==> config.mk <==
export PLATFORM = asap7
export DESIGN_NAME = serial_mag_cmp
export DESIGN_NICKNAME = d
export VERILOG_FILES = /design/src/rtl/serial_mag_cmp.sv
export SDC_FILE = /design/constraint.sdc
export NUM_CORES = 1
export LEC_CHECK = 0
export ABC_AREA = 0
export ABC_CLOCK_PERIOD_IN_PS = 220
export BUFFER_PORTS_ARGS = -buffer_cell BUFx2_ASAP7_75t_R
export CELL_PAD_IN_SITES_DETAIL_PLACEMENT = 1
export CELL_PAD_IN_SITES_GLOBAL_PLACEMENT = 1
export CORE_MARGIN = 1
export CORE_UTILIZATION = 47
export CORNER = BC
export CTS_CLUSTER_SIZE = 20
export DETAILED_ROUTE_END_ITERATION = 16
export PLACE_DENSITY = 0.87
export SLEW_MARGIN = 0
export SYNTH_ARGS = -nofsm -noshare
export SYNTH_HDL_FRONTEND = slang
export SYNTH_SLANG_ARGS = --single-unit
export TNS_END_PERCENT = 1
==> constraint.sdc <==
# times in ps, capacitances in fF
create_clock -name clk -period 220 [get_ports clk]
set_input_delay 0 -clock clk [delete_from_list [all_inputs] [get_ports clk]]
set_output_delay 0 -clock clk [all_outputs]
set_load 5 [all_outputs]
==> src/rtl/serial_mag_cmp.sv <==
// serial_mag_cmp: bit-serial, LSB-first magnitude comparator.
// One operand bit pair is examined per clock. A differing bit overrides
// the working flag, so the most significant difference decides the result.
// gt/eq/lt are registered, exactly one-hot after the first result, and
// hold their value until the edge that raises done.
//
// Optional feature: define SIGNED_CMP_EN for two's-complement comparison.
// In that build the sign bit carries inverted weight. Latency and
// handshake are the same as in the unsigned build.
//
// Handshake: start is sampled only while busy=0. The accepting edge
// captures A/B. busy stays high for WIDTH cycles. done pulses for one
// cycle on the edge that updates gt/eq/lt. start in the done cycle is
// accepted, so back-to-back comparisons run with a WIDTH+1 cycle period.
module serial_mag_cmp #(
  parameter int WIDTH = 32
) (
  input  logic             clk,
  input  logic             rst_n,
  input  logic             start,
  input  logic [WIDTH-1:0] A,
  input  logic [WIDTH-1:0] B,
  output logic             busy,
  output logic             done,
  output logic             gt,
  output logic             eq,
  output logic             lt
);

  localparam int CW = $clog2(WIDTH);
  localparam logic [CW-1:0] LAST = CW'(WIDTH - 1);

  typedef enum logic { S_IDLE = 1'b0, S_SHIFT = 1'b1 } state_t;
  typedef enum logic [1:0] { F_EQ = 2'd0, F_GT = 2'd1, F_LT = 2'd2 } flag_t;

  state_t           state_q, state_d;
  flag_t            flag_q, flag_d;
  flag_t            next_flag;
  logic [WIDTH-1:0] sha_q, sha_d;
  logic [WIDTH-1:0] shb_q, shb_d;
  logic [CW-1:0]    cnt_q, cnt_d;
  logic             busy_q, busy_d;
  logic             done_q, done_d;
  logic             gt_q, gt_d;
  logic             eq_q, eq_d;
  logic             lt_q, lt_d;
  logic             bit_a, bit_b;
  logic             last_bit;

  // Per-bit flag update: a differing bit overrides; the sign bit is inverted in signed mode
  always_comb begin
    bit_a     = sha_q[0];
    bit_b     = shb_q[0];
    last_bit  = (cnt_q == LAST);
    next_flag = flag_q;
    if (bit_a && !bit_b) begin
      next_flag = F_GT;
    end else if (!bit_a && bit_b) begin
      next_flag = F_LT;
    end
`ifdef SIGNED_CMP_EN
    if (last_bit && (bit_a != bit_b)) begin
      next_flag = bit_a ? F_LT : F_GT;
    end
`else
`endif
  end

  // Next-state and datapath: load on accept, shift one bit per cycle, publish on last bit
  always_comb begin
    state_d = state_q;
    flag_d  = flag_q;
    sha_d   = sha_q;
    shb_d   = shb_q;
    cnt_d   = cnt_q;
    busy_d  = busy_q;
    done_d  = 1'b0;
    gt_d    = gt_q;
    eq_d    = eq_q;
    lt_d    = lt_q;
    case (state_q)
      S_IDLE: begin
        if (start) begin
          sha_d   = A;
          shb_d   = B;
          cnt_d   = '0;
          flag_d  = F_EQ;
          busy_d  = 1'b1;
          state_d = S_SHIFT;
        end
      end
      S_SHIFT: begin
        flag_d = next_flag;
        sha_d  = sha_q >> 1;
        shb_d  = shb_q >> 1;
        cnt_d  = cnt_q + 1'b1;
        if (last_bit) begin
          gt_d    = (next_flag == F_GT);
          eq_d    = (next_flag == F_EQ);
          lt_d    = (next_flag == F_LT);
          done_d  = 1'b1;
          busy_d  = 1'b0;
          state_d = S_IDLE;
        end
      end
      default: begin
        state_d = S_IDLE;
        busy_d  = 1'b0;
      end
    endcase
  end

  // State and datapath registers; asynchronous reset abandons any comparison in flight
  always_ff @(posedge clk or negedge rst_n) begin
    if (!rst_n) begin
      state_q <= S_IDLE;
      flag_q  <= F_EQ;
      sha_q   <= '0;
      shb_q   <= '0;
      cnt_q   <= '0;
      busy_q  <= 1'b0;
      done_q  <= 1'b0;
      gt_q    <= 1'b0;
      eq_q    <= 1'b0;
      lt_q    <= 1'b0;
    end else begin
      state_q <= state_d;
      flag_q  <= flag_d;
      sha_q   <= sha_d;
      shb_q   <= shb_d;
      cnt_q   <= cnt_d;
      busy_q  <= busy_d;
      done_q  <= done_d;
      gt_q    <= gt_d;
      eq_q    <= eq_d;
      lt_q    <= lt_d;
    end
  end

  assign busy = busy_q;
  assign done = done_q;
  assign gt   = gt_q;
  assign eq   = eq_q;
  assign lt   = lt_q;

endmodule

==> results of run 1 <==
through the flow:
step	cells	util, %	hold WS, ps	power, W
CTS	682	64.86	-18.71	0.002327
finish	714	66.84	-1.202	0.002409
floorplan	422	-	-16.90	0.001783
global placement	553	56.31	22.25	0.001890
global route	714	66.84	-2.303	0.002468
detailed placement	553	56.31	22.29	0.001916
layout by cell type (no fill, tap or decap):
master | synthesis | layout
BUFx6f | 0 | 6
AO31x2 | 5 | 5
OA21x2 | 4 | 4
NOR2x1 | 3 | 3
XNOR2x2 | 2 | 2
OR2x2 | 2 | 2
OR2x6 | 1 | 1
INVx8 | 1 | 1
BUFx3 | 8 | 5
AO21x1 | 3 | 3
BUFx4 | 0 | 9
MAJx2 | 4 | 4
INVx1 | 11 | 11
NAND2x1 | 66 | 66
OA211x2 | 62 | 62
DFFASRHQNx1 | 77 | 77
AOI21x1 | 60 | 60
AO32x1 | 1 | 1
OAI21x1 | 4 | 4
BUFx2 | 21 | 218
BUFx12 | 0 | 1
TIEHIx1 | 1 | 77
OR5x2 | 1 | 1
BUFx8 | 0 | 3
AND3x1 | 4 | 4
OR3x1 | 2 | 2
OR3x4 | 1 | 1
INVx2 | 1 | 1
critical path, stage by stage (launching register included):
cell and delay (ps):
DFFASRHQNx1 55, BUFx3 36, OA211x2 44, BUFx2 15
AOI21x1 9
sequential cells by signal, indices dropped and copies added (netlist names):
register / cells
state_q: 1
lt: 1
sha_q: 32
eq: 1
shb_q: 32
cnt_q: 5
busy: 1
flag_q: 2
done: 1
gt: 1
per-layer routing:
| metal | vias up | GRT usage, % | wire length [µm] |
|---|---|---|---|
| M5 | 0 | 4.053 | 73 |
| M6 | 0 | 0 | 0 |
| M1 | 1709 | - | - |
| M4 | 72 | 2.489 | 176 |
| M7 | - | 0 | 0 |
| M3 | 404 | 23.82 | 920 |
| M2 | 2720 | 21.78 | 499 |
cells by family after synthesis:
family          synth area share [%]
fa+ha+maj                     0.9219
other cells                  0.07682
buf+inv                        5.327
xor+xnor                      0.5634
flops                          51.27
compound gates                 29.24
simple gates                   12.60
path summary, 6_finish.rpt:
| kind | start | endpoint | slack, ps | depth (start not counted) |
|---|---|---|---|---|
| worst max-delay path | state_q$_DFF_PN0_ | shb_q[11]$_DFFE_PN0P_ | 37 | 4 |
| worst min-delay path | start | shb_q[15]$_DFFE_PN0P_ | -1 | 3 |
| worst max register to register | state_q$_DFF_PN0_ | shb_q[11]$_DFFE_PN0P_ | 37 | 4 |
| worst min register to register | shb_q[15]$_DFFE_PN0P_ | shb_q[14]$_DFFE_PN0P_ | 36 | 1 |
| max in group asynchronous | rst_n | sha_q[12]$_DFFE_PN0P_ | 153 | 7 |
| min in group asynchronous | rst_n | sha_q[2]$_DFFE_PN0P_ | 1 | 6 |
area by class of cell:
| type | count | area (µm²) |
|---|---|---|
| timing repair buffer | 227 | 17.06 |
| tap | 80 | 2.333 |
| inverter | 13 | 0.6853 |
| fill | 897 | 39.26 |
| multi-input combinational | 225 | 24.67 |
| clock buffer | 15 | 1.823 |
| sequential | 77 | 29.19 |
| tie | 77 | 3.368 |
repair_timing:
action / in CTS / in global routing
setup buffers: 0 / 0
hold endpoints to repair: 141 / 14
hold buffers: 114 / 32
report_power, final:
| group | switching (W) | total [W] | internal, W |
|---|---|---|---|
| clock | 0.000189 | 0.000389 | 0.000201 |
| combinational | 0.000458 | 0.000913 | 0.000455 |
| sequential | 0.000219 | 0.00111 | 0.000888 |
| total | 0.000865 | 0.00241 | 0.00154 |
==> metrics.txt, run 1 <==
# TYPE chip_impl_metric gauge
chip_impl_metric{name="floorplan.initialDensity",unit="%"} 48.09
chip_impl_metric{name="flow.area_growth_from_synthesis",unit="%"} 38.98
chip_impl_info{name="worst_setup_path_end_kind",value="flop"} 1
chip_impl_info{name="failed_checks",value="hold timing"} 1
chip_impl_metric{name="ys.warnings.count",unit=""} 1
chip_impl_metric{name="finalWorstPathRequiredPeriod",unit="ps"} 183.2
chip_impl_metric{name="drtIter0Drc",unit=""} 99
chip_impl_metric{name="worst_slew_pin_slew",unit="ps"} 123.8
chip_impl_metric{name="clk_latency",unit="ps"} 48
chip_impl_metric{name="register_area_share_after_synthesis",unit="%"} 51.27
chip_impl_metric{name="final.period_utilization",unit="%"} 83.29
chip_impl_metric{name="routed_wl",unit="mm"} 1.669
chip_impl_metric{name="layout-drive-gt1-share",unit="%"} 51.42
chip_impl_metric{name="finish.instance_area",unit="µm²"} 79.13
chip_impl_metric{name="antenna_cells_inserted",unit=""} 0
chip_impl_info{name="synth_largest_area_cell",value="DFFASRHQNx1"} 1
chip_impl_metric{name="placed_cell_area",unit="µm²"} 66.66
chip_impl_metric{name="finalWorstSetupSlack",unit="ps"} 36.76
chip_impl_metric{name="grt_remaining_overflow",unit=""} 0
chip_impl_metric{name="tritoncts.num_buffers",unit=""} 9
chip_impl_metric{name="post_cts_resize_count",unit=""} 0
chip_impl_metric{name="placeable_area",unit="µm²"} 118.4
chip_impl_metric{name="cts_buffer_depth",unit=""} 2
chip_impl_metric{name="number_of_optimization_iterations_in_the_first_detailed_route_pass",unit=""} 4
chip_impl_metric{name="max-cap-violations",unit=""} 0
chip_impl_metric{name="async_flop_share",unit="%"} 100.0
chip_impl_metric{name="drt-vias-per-instance",unit=""} 6.870
chip_impl_info{name="start_kind",value="flop"} 1
chip_impl_metric{name="slew_violations",unit=""} 0
chip_impl_metric{name="die_w",unit="µm"} 13.01
chip_impl_metric{name="finalSetupViolCount",unit=""} 0
chip_impl_metric{name="maximum_number_of_pins_on_one_net_before_global_route_repair",unit=""} 64
chip_impl_info{name="postSynth.topFlopCell",value="DFFASRHQNx1"} 1
chip_impl_metric{name="dieArea",unit="µm²"} 169.2
chip_impl_metric{name="wl_per_cell",unit="µm"} 2.338
chip_impl_metric{name="mappedNetlistArea",unit="µm²"} 56.94
chip_impl_metric{name="worst-endpoint-arrival",unit="ps"} 218
chip_impl_metric{name="synth_top_area_share",unit="%"} 51.27
chip_impl_metric{name="clk_pin_slew",unit="ps"} 18
chip_impl_metric{name="syn_area_per_cell",unit="µm²"} 0.1646
chip_impl_info{name="synthMostInstantiatedCell",value="DFFASRHQNx1"} 1
chip_impl_metric{name="chipHeight",unit="µm"} 13.01
chip_impl_metric{name="pre_cts_setup_slack",unit="ps"} 54.11
chip_impl_metric{name="grt_util_all_layers",unit="%"} 10.71
chip_impl_metric{name="grt_first_pass_wirelength",unit="mm"} 2.264
chip_impl_metric{name="max_clock_freq",unit="GHz"} 5.457
chip_impl_metric{name="worst_hold_slack",unit="ps"} -1.202
chip_impl_info{name="root_buffer",value="BUFx4"} 1
chip_impl_info{name="rsz0062_at_grt",value="false"} 1
chip_impl_metric{name="cts.sinks",unit=""} 77
chip_impl_info{name="synth_top_cells_by_area",value="DFFASRHQNx1, OA211x2, AOI21x1"} 1
chip_impl_metric{name="timing.critical_path.required",unit="ps"} 255
chip_impl_metric{name="pwr_density",unit="nW/µm²"} 30450
chip_impl_metric{name="setup_skew_after_layout",unit="ps"} 3.220
chip_impl_metric{name="critical_path_peak_fanout",unit=""} 40
chip_impl_metric{name="ctsHtreeMaxLevel",unit=""} 3
chip_impl_metric{name="place.detailed.hpwl",unit="µm"} 755.2
chip_impl_metric{name="core.rowCount",unit=""} 40
chip_impl_info{name="cts_tree",value="done"} 1
chip_impl_info{name="hold_path.class",value="in2reg"} 1
chip_impl_metric{name="vias",unit=""} 4905
chip_impl_metric{name="timing.slew.headroom",unit="%"} 61.30
chip_impl_metric{name="setup-tns-final",unit="ps"} 0
chip_impl_metric{name="ioPinCount",unit=""} 72
chip_impl_metric{name="final_hold_viol_count",unit=""} 1
chip_impl_metric{name="vdd_drop_max",unit="V"} 0.01328
chip_impl_info{name="setup.worst_path.class",value="reg2reg"} 1
chip_impl_metric{name="nNetsFinal",unit=""} 697
chip_impl_info{name="synth_common_cells",value="DFFASRHQNx1, NAND2x1, OA211x2"} 1
chip_impl_metric{name="ys_seq_elements",unit=""} 77
chip_impl_metric{name="gp_congestion",unit=""} 0.5306
chip_impl_metric{name="power.static_leakage",unit="nW"} 39.78
chip_impl_metric{name="count_of_antenna_violating_nets_left_after_detailed_routing",unit=""} 0
chip_impl_metric{name="drc_errors",unit=""} 0
chip_impl_info{name="outcome",value="complete, but fails checks"} 1
chip_impl_metric{name="grt_pass1_vias",unit=""} 4498
chip_impl_metric{name="synth_cell_type_count",unit=""} 25
chip_impl_metric{name="post_synth_inst_count",unit=""} 346
chip_impl_metric{name="numPortBuffers",unit=""} 71
No activity file was read; power rests on OpenSTA's default activity.
==> run 2: changes to the inputs <==
--- a/config.mk
+++ b/config.mk
@@ -6,7 +6,7 @@
 export NUM_CORES = 1
 export LEC_CHECK = 0
 export ABC_AREA = 0
-export ABC_CLOCK_PERIOD_IN_PS = 220
+export ABC_CLOCK_PERIOD_IN_PS = 180
 export BUFFER_PORTS_ARGS = -buffer_cell BUFx2_ASAP7_75t_R
 export CELL_PAD_IN_SITES_DETAIL_PLACEMENT = 1
 export CELL_PAD_IN_SITES_GLOBAL_PLACEMENT = 1
==> constraint.sdc (replaced) <==
# times in ps, capacitances in fF
create_clock -name clk -period 180 [get_ports clk]
set_input_delay 0 -clock clk [delete_from_list [all_inputs] [get_ports clk]]
set_output_delay 0 -clock clk [all_outputs]
set_load 5 [all_outputs]
==> metrics.txt, run 2 (synthesis results as in run 1) <==
# TYPE chip_impl_metric gauge
chip_impl_metric{name="worst-endpoint-arrival",unit="ps"} 221
chip_impl_metric{name="placeable_area",unit="µm²"} 118.4
chip_impl_info{name="start_kind",value="flop"} 1
chip_impl_info{name="root_buffer",value="BUFx4"} 1
chip_impl_metric{name="m4_usage",unit="%"} 2.824
chip_impl_metric{name="maximum_number_of_pins_on_one_net_before_global_route_repair",unit=""} 36
chip_impl_metric{name="post_cts_resize_count",unit=""} 0
chip_impl_metric{name="finalSetupViolCount",unit=""} 15
chip_impl_metric{name="power.static_leakage",unit="nW"} 40.51
chip_impl_metric{name="timing.critical_path.required",unit="ps"} 215
chip_impl_metric{name="postCtsSetupBuffers",unit=""} 0
chip_impl_metric{name="setup_skew_after_layout",unit="ps"} 3.164
chip_impl_info{name="hold_path.class",value="in2async"} 1
chip_impl_info{name="setup.worst_path.class",value="reg2reg"} 1
chip_impl_info{name="reg_top3",value="sha_q (32), shb_q (32), cnt_q (5)"} 1
chip_impl_metric{name="floorplan.initialDensity",unit="%"} 48.09
chip_impl_info{name="cp_slowest_cell",value="DFFASRHQNx1"} 1
chip_impl_info{name="busiest_layer",value="M3"} 1
chip_impl_metric{name="drc_errors",unit=""} 0
chip_impl_metric{name="m3_usage",unit="%"} 25.90
chip_impl_info{name="cts_tree",value="done"} 1
chip_impl_metric{name="cts.sinks",unit=""} 77
chip_impl_metric{name="r2r.worst_path.cells",unit=""} 3
chip_impl_metric{name="chipHeight",unit="µm"} 13.01
chip_impl_metric{name="count_of_antenna_violating_nets_left_after_detailed_routing",unit=""} 0
chip_impl_metric{name="vias",unit=""} 5070
chip_impl_info{name="failed_checks",value="setup timing"} 1
chip_impl_metric{name="pwr_density",unit="nW/µm²"} 37800
chip_impl_metric{name="antenna_cells_inserted",unit=""} 0
chip_impl_metric{name="clk_pwr_share",unit="%"} 16.5
chip_impl_metric{name="layout.core_utilization",unit="%"} 67.40
chip_impl_metric{name="place.detailed.hpwl",unit="µm"} 785.3
chip_impl_metric{name="power_frac_comb",unit="%"} 38.8
chip_impl_metric{name="power.internal",unit="W"} 0.001913
chip_impl_info{name="crit-reg2reg-capture",value="sha_q[20]$_DFFE_PN0P_"} 1
chip_impl_metric{name="routed_wl",unit="mm"} 1.798
chip_impl_metric{name="flow.area_growth_from_synthesis",unit="%"} 40.15
chip_impl_metric{name="max_stage_delay",unit="ps"} 58
chip_impl_metric{name="grt_pass1_vias",unit=""} 4623
chip_impl_metric{name="numPortBuffers",unit=""} 71
chip_impl_metric{name="drtIter0Drc",unit=""} 146
chip_impl_metric{name="finalWorstSetupSlack",unit="ps"} -6.705
chip_impl_metric{name="ioPinCount",unit=""} 72
chip_impl_metric{name="number_of_optimization_iterations_in_the_first_detailed_route_pass",unit=""} 4
chip_impl_metric{name="grt_util_all_layers",unit="%"} 11.24
chip_impl_metric{name="final_hold_viol_count",unit=""} 0
chip_impl_metric{name="timing.slew.headroom",unit="%"} 72.63
chip_impl_metric{name="slew_violations",unit=""} 0
chip_impl_metric{name="max-cap-violations",unit=""} 0
chip_impl_metric{name="final.period_utilization",unit="%"} 103.7
chip_impl_info{name="worst_setup_path_end_kind",value="flop"} 1
chip_impl_metric{name="clk_pin_slew",unit="ps"} 19
chip_impl_metric{name="ctsHtreeMaxLevel",unit=""} 3
chip_impl_metric{name="dieArea",unit="µm²"} 169.2
chip_impl_metric{name="nNetsFinal",unit=""} 701
chip_impl_info{name="timing.critical_path.cells",value="BUFx3, OA211x2, AOI21x1"} 1
chip_impl_metric{name="clk_latency",unit="ps"} 48
chip_impl_metric{name="regToRegSetupSlack",unit="ps"} -7
chip_impl_metric{name="power_switching_share",unit="%"} 36.58
chip_impl_info{name="crit-reg2reg-launch",value="state_q$_DFF_PN0_"} 1
chip_impl_metric{name="worst_slew_pin_slew",unit="ps"} 87.58
chip_impl_metric{name="grt_first_pass_wirelength",unit="mm"} 2.370
chip_impl_metric{name="vdd_drop_max",unit="V"} 0.01419
chip_impl_info{name="most-common-layout-cells",value="BUFx2, DFFASRHQNx1, TIEHIx1, NAND2x1, OA211x2"} 1
chip_impl_metric{name="drt-vias-per-instance",unit=""} 7.051
chip_impl_metric{name="pre_cts_setup_slack",unit="ps"} 19.09
chip_impl_metric{name="critical_path_peak_fanout",unit=""} 35
chip_impl_metric{name="layout-drive-gt1-share",unit="%"} 51.80
chip_impl_metric{name="finalWorstPathRequiredPeriod",unit="ps"} 186.7
chip_impl_metric{name="core.rowCount",unit=""} 40
chip_impl_metric{name="power.share.sequential",unit="%"} 44.7
chip_impl_info{name="crit_end",value="sha_q[20]$_DFFE_PN0P_"} 1
chip_impl_metric{name="wl_per_cell",unit="µm"} 2.501
chip_impl_info{name="outcome",value="complete, but fails checks"} 1
chip_impl_metric{name="grt_remaining_overflow",unit=""} 0
chip_impl_metric{name="max_clock_freq",unit="GHz"} 5.356
chip_impl_metric{name="power.net_switching",unit="W"} 0.001103
chip_impl_metric{name="gp_congestion",unit=""} 0.5743
chip_impl_metric{name="tritoncts.num_buffers",unit=""} 9
chip_impl_metric{name="cts_buffer_depth",unit=""} 2
chip_impl_info{name="most_common_cell_after_layout_fill_and_taps_aside",value="BUFx2"} 1
chip_impl_info{name="worst_setup_path_startpoint",value="state_q$_DFF_PN0_"} 1
chip_impl_metric{name="die_w",unit="µm"} 13.01
chip_impl_metric{name="m2_usage",unit="%"} 22.60
==> run 2: cell count changes in the layout (fill, tap and decap cells not counted), sizes merged <==
| cell | change |
|---|---|
| INV | +2 |
| BUF | +3 |
==> run 2: layer usage <==
metal  part of all wire (%)  wire length (µm)  vias to the layer above
M5                      3.7                67                        0
M6                        0                 0                        0
M3                       56              1014                      424
M1                        -                 -                     1718
M2                       31               559                     2849
M7                        0                 0                        -
M4                      8.7               156                       79
==> run 2: area by class of cell <==
cell class,instances,area (µm²)
tap,80,2.333
sequential,77,29.19
clock inverter,2,0.1458
inverter,13,0.6853
clock buffer,14,1.764
tie,77,3.368
multi-input combinational,225,24.67
fill,913,38.59
timing repair buffer,231,17.64
==> run 2: timing repair <==
| item | 4_1_cts | 5_1_grt |
|---|---|---|
| hold buffers | 117 | 25 |
| hold endpoints to repair | 97 | 15 |
| setup endpoints to repair | 0 | 0 |
==> run 2: how the worst min path moves through the flow <==
stage	start	to
final	rst_n	shb_q[16]$_DFFE_PN0P_
after global routing	A[25]	sha_q[25]$_DFFE_PN0P_
after CTS	B[14]	shb_q[14]$_DFFE_PN0P_
after detailed placement	rst_n	sha_q[2]$_DFFE_PN0P_
after global placement	rst_n	sha_q[2]$_DFFE_PN0P_
after floorplan	rst_n	busy$_DFFE_PN0P_
==> run 2: metrics by stage <==
step           instance area, µm²  power (W)  hold WS (ps)  TNS (ps)  cells
4_1_cts                     77.97   0.002896        -18.89         0    694
3_3_place_gp                67.53   0.002340         8.875         0    561
3_5_place_dp                67.53   0.002369         9.679         0    561
6_report                    79.80   0.003016        0.9147    -53.58    719
5_1_grt                     79.80   0.003071        0.6072    -10.95    719
2_1_floorplan               60.26   0.002179        -16.90         0    422
==> run 2: power by group through the flow <==
| stage | sequential (W) | combinational (W) | clock (W) |
|---|---|---|---|
| after floorplan | 0.00131 | 0.000866 | 0 |
| after global placement | 0.00133 | 0.00101 | 0 |
| after detailed placement | 0.00134 | 0.00103 | 0 |
| after CTS | 0.00132 | 0.00110 | 0.000476 |
| after global routing | 0.00136 | 0.00120 | 0.000510 |
| final | 0.00135 | 0.00117 | 0.000497 |
==> run 2: critical path: cells and delay by family, from the launching register on <==
kind                   cells  cell delay, ps
DFF                        1              58
AOI/OAI and AO/OA          2              62
buffers and inverters      1              33
==> run 3: changes to the inputs <==
--- a/config.mk
+++ b/config.mk
@@ -10,12 +10,11 @@
 export BUFFER_PORTS_ARGS = -buffer_cell BUFx2_ASAP7_75t_R
 export CELL_PAD_IN_SITES_DETAIL_PLACEMENT = 1
 export CELL_PAD_IN_SITES_GLOBAL_PLACEMENT = 1
-export CORE_MARGIN = 1
 export CORE_UTILIZATION = 47
 export CORNER = BC
 export CTS_CLUSTER_SIZE = 20
 export DETAILED_ROUTE_END_ITERATION = 16
-export PLACE_DENSITY = 0.87
+export PLACE_DENSITY = 0.8
 export SLEW_MARGIN = 0
 export SYNTH_ARGS = -nofsm -noshare
 export SYNTH_HDL_FRONTEND = slang
==> metrics.txt, run 3 (synthesis results as in run 1) <==
# TYPE chip_impl_metric gauge
chip_impl_metric{name="floorplan.initialDensity",unit="%"} 48.09
chip_impl_metric{name="ioPinCount",unit=""} 72
chip_impl_metric{name="drc_errors",unit=""} 0
chip_impl_metric{name="nNetsFinal",unit=""} 706
chip_impl_metric{name="max-cap-violations",unit=""} 0
chip_impl_metric{name="count_of_antenna_violating_nets_left_after_detailed_routing",unit=""} 0
chip_impl_metric{name="grt_util_all_layers",unit="%"} 9.778
chip_impl_metric{name="grt_pass1_vias",unit=""} 4498
chip_impl_metric{name="place.detailed.hpwl",unit="µm"} 744.1
chip_impl_info{name="start_kind",value="flop"} 1
chip_impl_metric{name="final.period_utilization",unit="%"} 96.76
chip_impl_metric{name="chipHeight",unit="µm"} 13.01
chip_impl_metric{name="placed_cell_area",unit="µm²"} 67.24
chip_impl_metric{name="final_hold_viol_count",unit=""} 2
chip_impl_metric{name="maximum_number_of_pins_on_one_net_before_global_route_repair",unit=""} 70
chip_impl_metric{name="finalWorstPathRequiredPeriod",unit="ps"} 174.2
chip_impl_metric{name="clk_latency",unit="ps"} 48
chip_impl_info{name="cts_tree",value="done"} 1
chip_impl_metric{name="power.net_switching",unit="W"} 0.001043
chip_impl_metric{name="routed_wl",unit="mm"} 1.493
chip_impl_metric{name="grt_first_pass_wirelength",unit="mm"} 2.112
chip_impl_metric{name="flow.area_growth_from_synthesis",unit="%"} 40.49
chip_impl_metric{name="timing.critical_path.required",unit="ps"} 214
chip_impl_info{name="worst_setup_path_end_kind",value="flop"} 1
chip_impl_metric{name="number_of_optimization_iterations_in_the_first_detailed_route_pass",unit=""} 4
chip_impl_metric{name="cts.sinks",unit=""} 77
chip_impl_metric{name="grt_remaining_overflow",unit=""} 0
chip_impl_metric{name="power.internal",unit="W"} 0.001920
chip_impl_metric{name="gp_congestion",unit=""} 0.5122
chip_impl_metric{name="worst_hold_slack",unit="ps"} -3.214
chip_impl_metric{name="vdd_drop_max",unit="V"} 0.01582
chip_impl_metric{name="drt-vias-per-instance",unit=""} 6.560
chip_impl_info{name="hold_path.class",value="in2async"} 1
chip_impl_info{name="most_common_cell_after_layout_fill_and_taps_aside",value="BUFx2"} 1
chip_impl_info{name="maxUsedRoutingLayer",value="M5"} 1
chip_impl_metric{name="wl_m4",unit="µm"} 121
chip_impl_metric{name="die_w",unit="µm"} 13.01
chip_impl_metric{name="placedCellCount",unit=""} 559
chip_impl_metric{name="antenna_cells_inserted",unit=""} 0
chip_impl_metric{name="dieArea",unit="µm²"} 169.2
chip_impl_info{name="setup.worst_path.class",value="reg2reg"} 1
chip_impl_metric{name="worst-endpoint-arrival",unit="ps"} 209
chip_impl_metric{name="timing.slew.headroom",unit="%"} 54.60
chip_impl_metric{name="core.rowCount",unit=""} 40
chip_impl_metric{name="power_frac_comb",unit="%"} 38.8
chip_impl_metric{name="layout.cells.non_filler",unit=""} 723
chip_impl_metric{name="postCtsSetupBuffers",unit=""} 0
chip_impl_metric{name="vias",unit=""} 4743
chip_impl_info{name="failed_checks",value="hold timing"} 1
chip_impl_metric{name="setup_skew_after_layout",unit="ps"} 3.837
chip_impl_metric{name="max_clock_freq",unit="GHz"} 5.742
chip_impl_info{name="most-common-layout-cells",value="BUFx2, DFFASRHQNx1, TIEHIx1, NAND2x1, OA211x2"} 1
chip_impl_metric{name="cts_buffer_depth",unit=""} 2
chip_impl_metric{name="finalSetupViolCount",unit=""} 0
chip_impl_metric{name="drtIter0Drc",unit=""} 152
chip_impl_info{name="root_buffer",value="BUFx4"} 1
chip_impl_metric{name="power_switching_share",unit="%"} 35.22
chip_impl_metric{name="clk_pin_slew",unit="ps"} 20
chip_impl_metric{name="drt-m2-wl",unit="µm"} 484
chip_impl_info{name="reg_top3",value="sha_q (32), shb_q (32), cnt_q (5)"} 1
chip_impl_metric{name="power.static_leakage",unit="nW"} 40.51
chip_impl_metric{name="pwr_density",unit="nW/µm²"} 37040
chip_impl_metric{name="finish.instance_area",unit="µm²"} 79.99
chip_impl_metric{name="clk_pwr_share",unit="%"} 16.1
chip_impl_info{name="outcome",value="complete, but fails checks"} 1
chip_impl_metric{name="dr_wl_m3",unit="µm"} 837
chip_impl_metric{name="tritoncts.num_buffers",unit=""} 9
chip_impl_metric{name="wl_per_cell",unit="µm"} 2.065
chip_impl_metric{name="placeable_area",unit="µm²"} 118.4
chip_impl_metric{name="worst_slew_pin_slew",unit="ps"} 145.3
chip_impl_metric{name="numPortBuffers",unit=""} 71
chip_impl_metric{name="slew_violations",unit=""} 0
chip_impl_metric{name="layout-drive-gt1-share",unit="%"} 52.10
chip_impl_info{name="rsz0062_at_grt",value="false"} 1
chip_impl_metric{name="ctsHtreeMaxLevel",unit=""} 3
chip_impl_metric{name="power.share.sequential",unit="%"} 45.1
chip_impl_metric{name="setup-tns-final",unit="ps"} 0
chip_impl_metric{name="critical_path_peak_fanout",unit=""} 44
-- run 3: layout make-up --
| cell class | instances | area (µm²) |
|---|---|---|
| fill | 940 | 38.40 |
| inverter | 13 | 0.6853 |
| timing repair buffer | 236 | 17.89 |
| tap | 80 | 2.333 |
| tie | 77 | 3.368 |
| sequential | 77 | 29.19 |
| multi-input combinational | 225 | 24.67 |
| clock inverter | 2 | 0.1604 |
| clock buffer | 13 | 1.691 |
-- run 3: metal layers --
layer | global-route usage [%] | vias up
M5 | 2.521 | 0
M4 | 2.895 | 59
M7 | 0 | -
M1 | - | 1727
M3 | 22.01 | 307
M2 | 20.05 | 2650
M6 | 0 | 0
-- run 3: final timing paths --
| check | startpoint | to | slack, ps | depth (start not counted) |
|---|---|---|---|---|
| worst max register to register | state_q$_DFF_PN0_ | shb_q[13]$_DFFE_PN0P_ | 6 | 4 |
| worst max-delay path | state_q$_DFF_PN0_ | shb_q[13]$_DFFE_PN0P_ | 6 | 4 |
| worst min-delay path | rst_n | sha_q[1]$_DFFE_PN0P_ | -3 | 5 |
| worst min register to register | shb_q[5]$_DFFE_PN0P_ | shb_q[4]$_DFFE_PN0P_ | 36 | 1 |
| min in group clk | start | state_q$_DFF_PN0_ | 0.6 | 3 |
| max in group asynchronous | rst_n | sha_q[2]$_DFFE_PN0P_ | 136 | 6 |
-- run 3: critical path: stages, from the launching register on --
cell         delay [ps]
DFFASRHQNx1          55
BUFx4f               35
OA211x2              41
AOI21x1              10
BUFx2                14
-- run 3: timing repair --
action                                 in CTS  in global routing
endpoints found under the hold margin     144                 18
hold buffers                              116                 33
resized for setup                           0                  2
setup endpoints to repair                   0                  4
-- run 3: stage by stage --
| stage | setup WS (ps) | utilization (%) | total power (W) | hold slack (ps) |
|---|---|---|---|---|
| floorplan | 20.00 | - | 0.002179 | -16.90 |
| global placement | 20.55 | 56.80 | 0.002333 | 22.25 |
| detailed placement | 17.61 | 56.80 | 0.002359 | 22.61 |
| CTS | 2.293 | 65.50 | 0.002897 | -19.20 |
| global route | 1.018 | 67.56 | 0.003049 | -3.656 |
| finish | 5.840 | 67.56 | 0.002963 | -3.214 |
-- run 3: power groups by stage --
stage               clock (W)  combinational, W  sequential, W
finish               0.000476           0.00115        0.00134
global route         0.000495           0.00120        0.00135
CTS                  0.000472           0.00110        0.00132
detailed placement          0           0.00102        0.00134
global placement            0          0.000999        0.00133
floorplan                   0          0.000866        0.00131
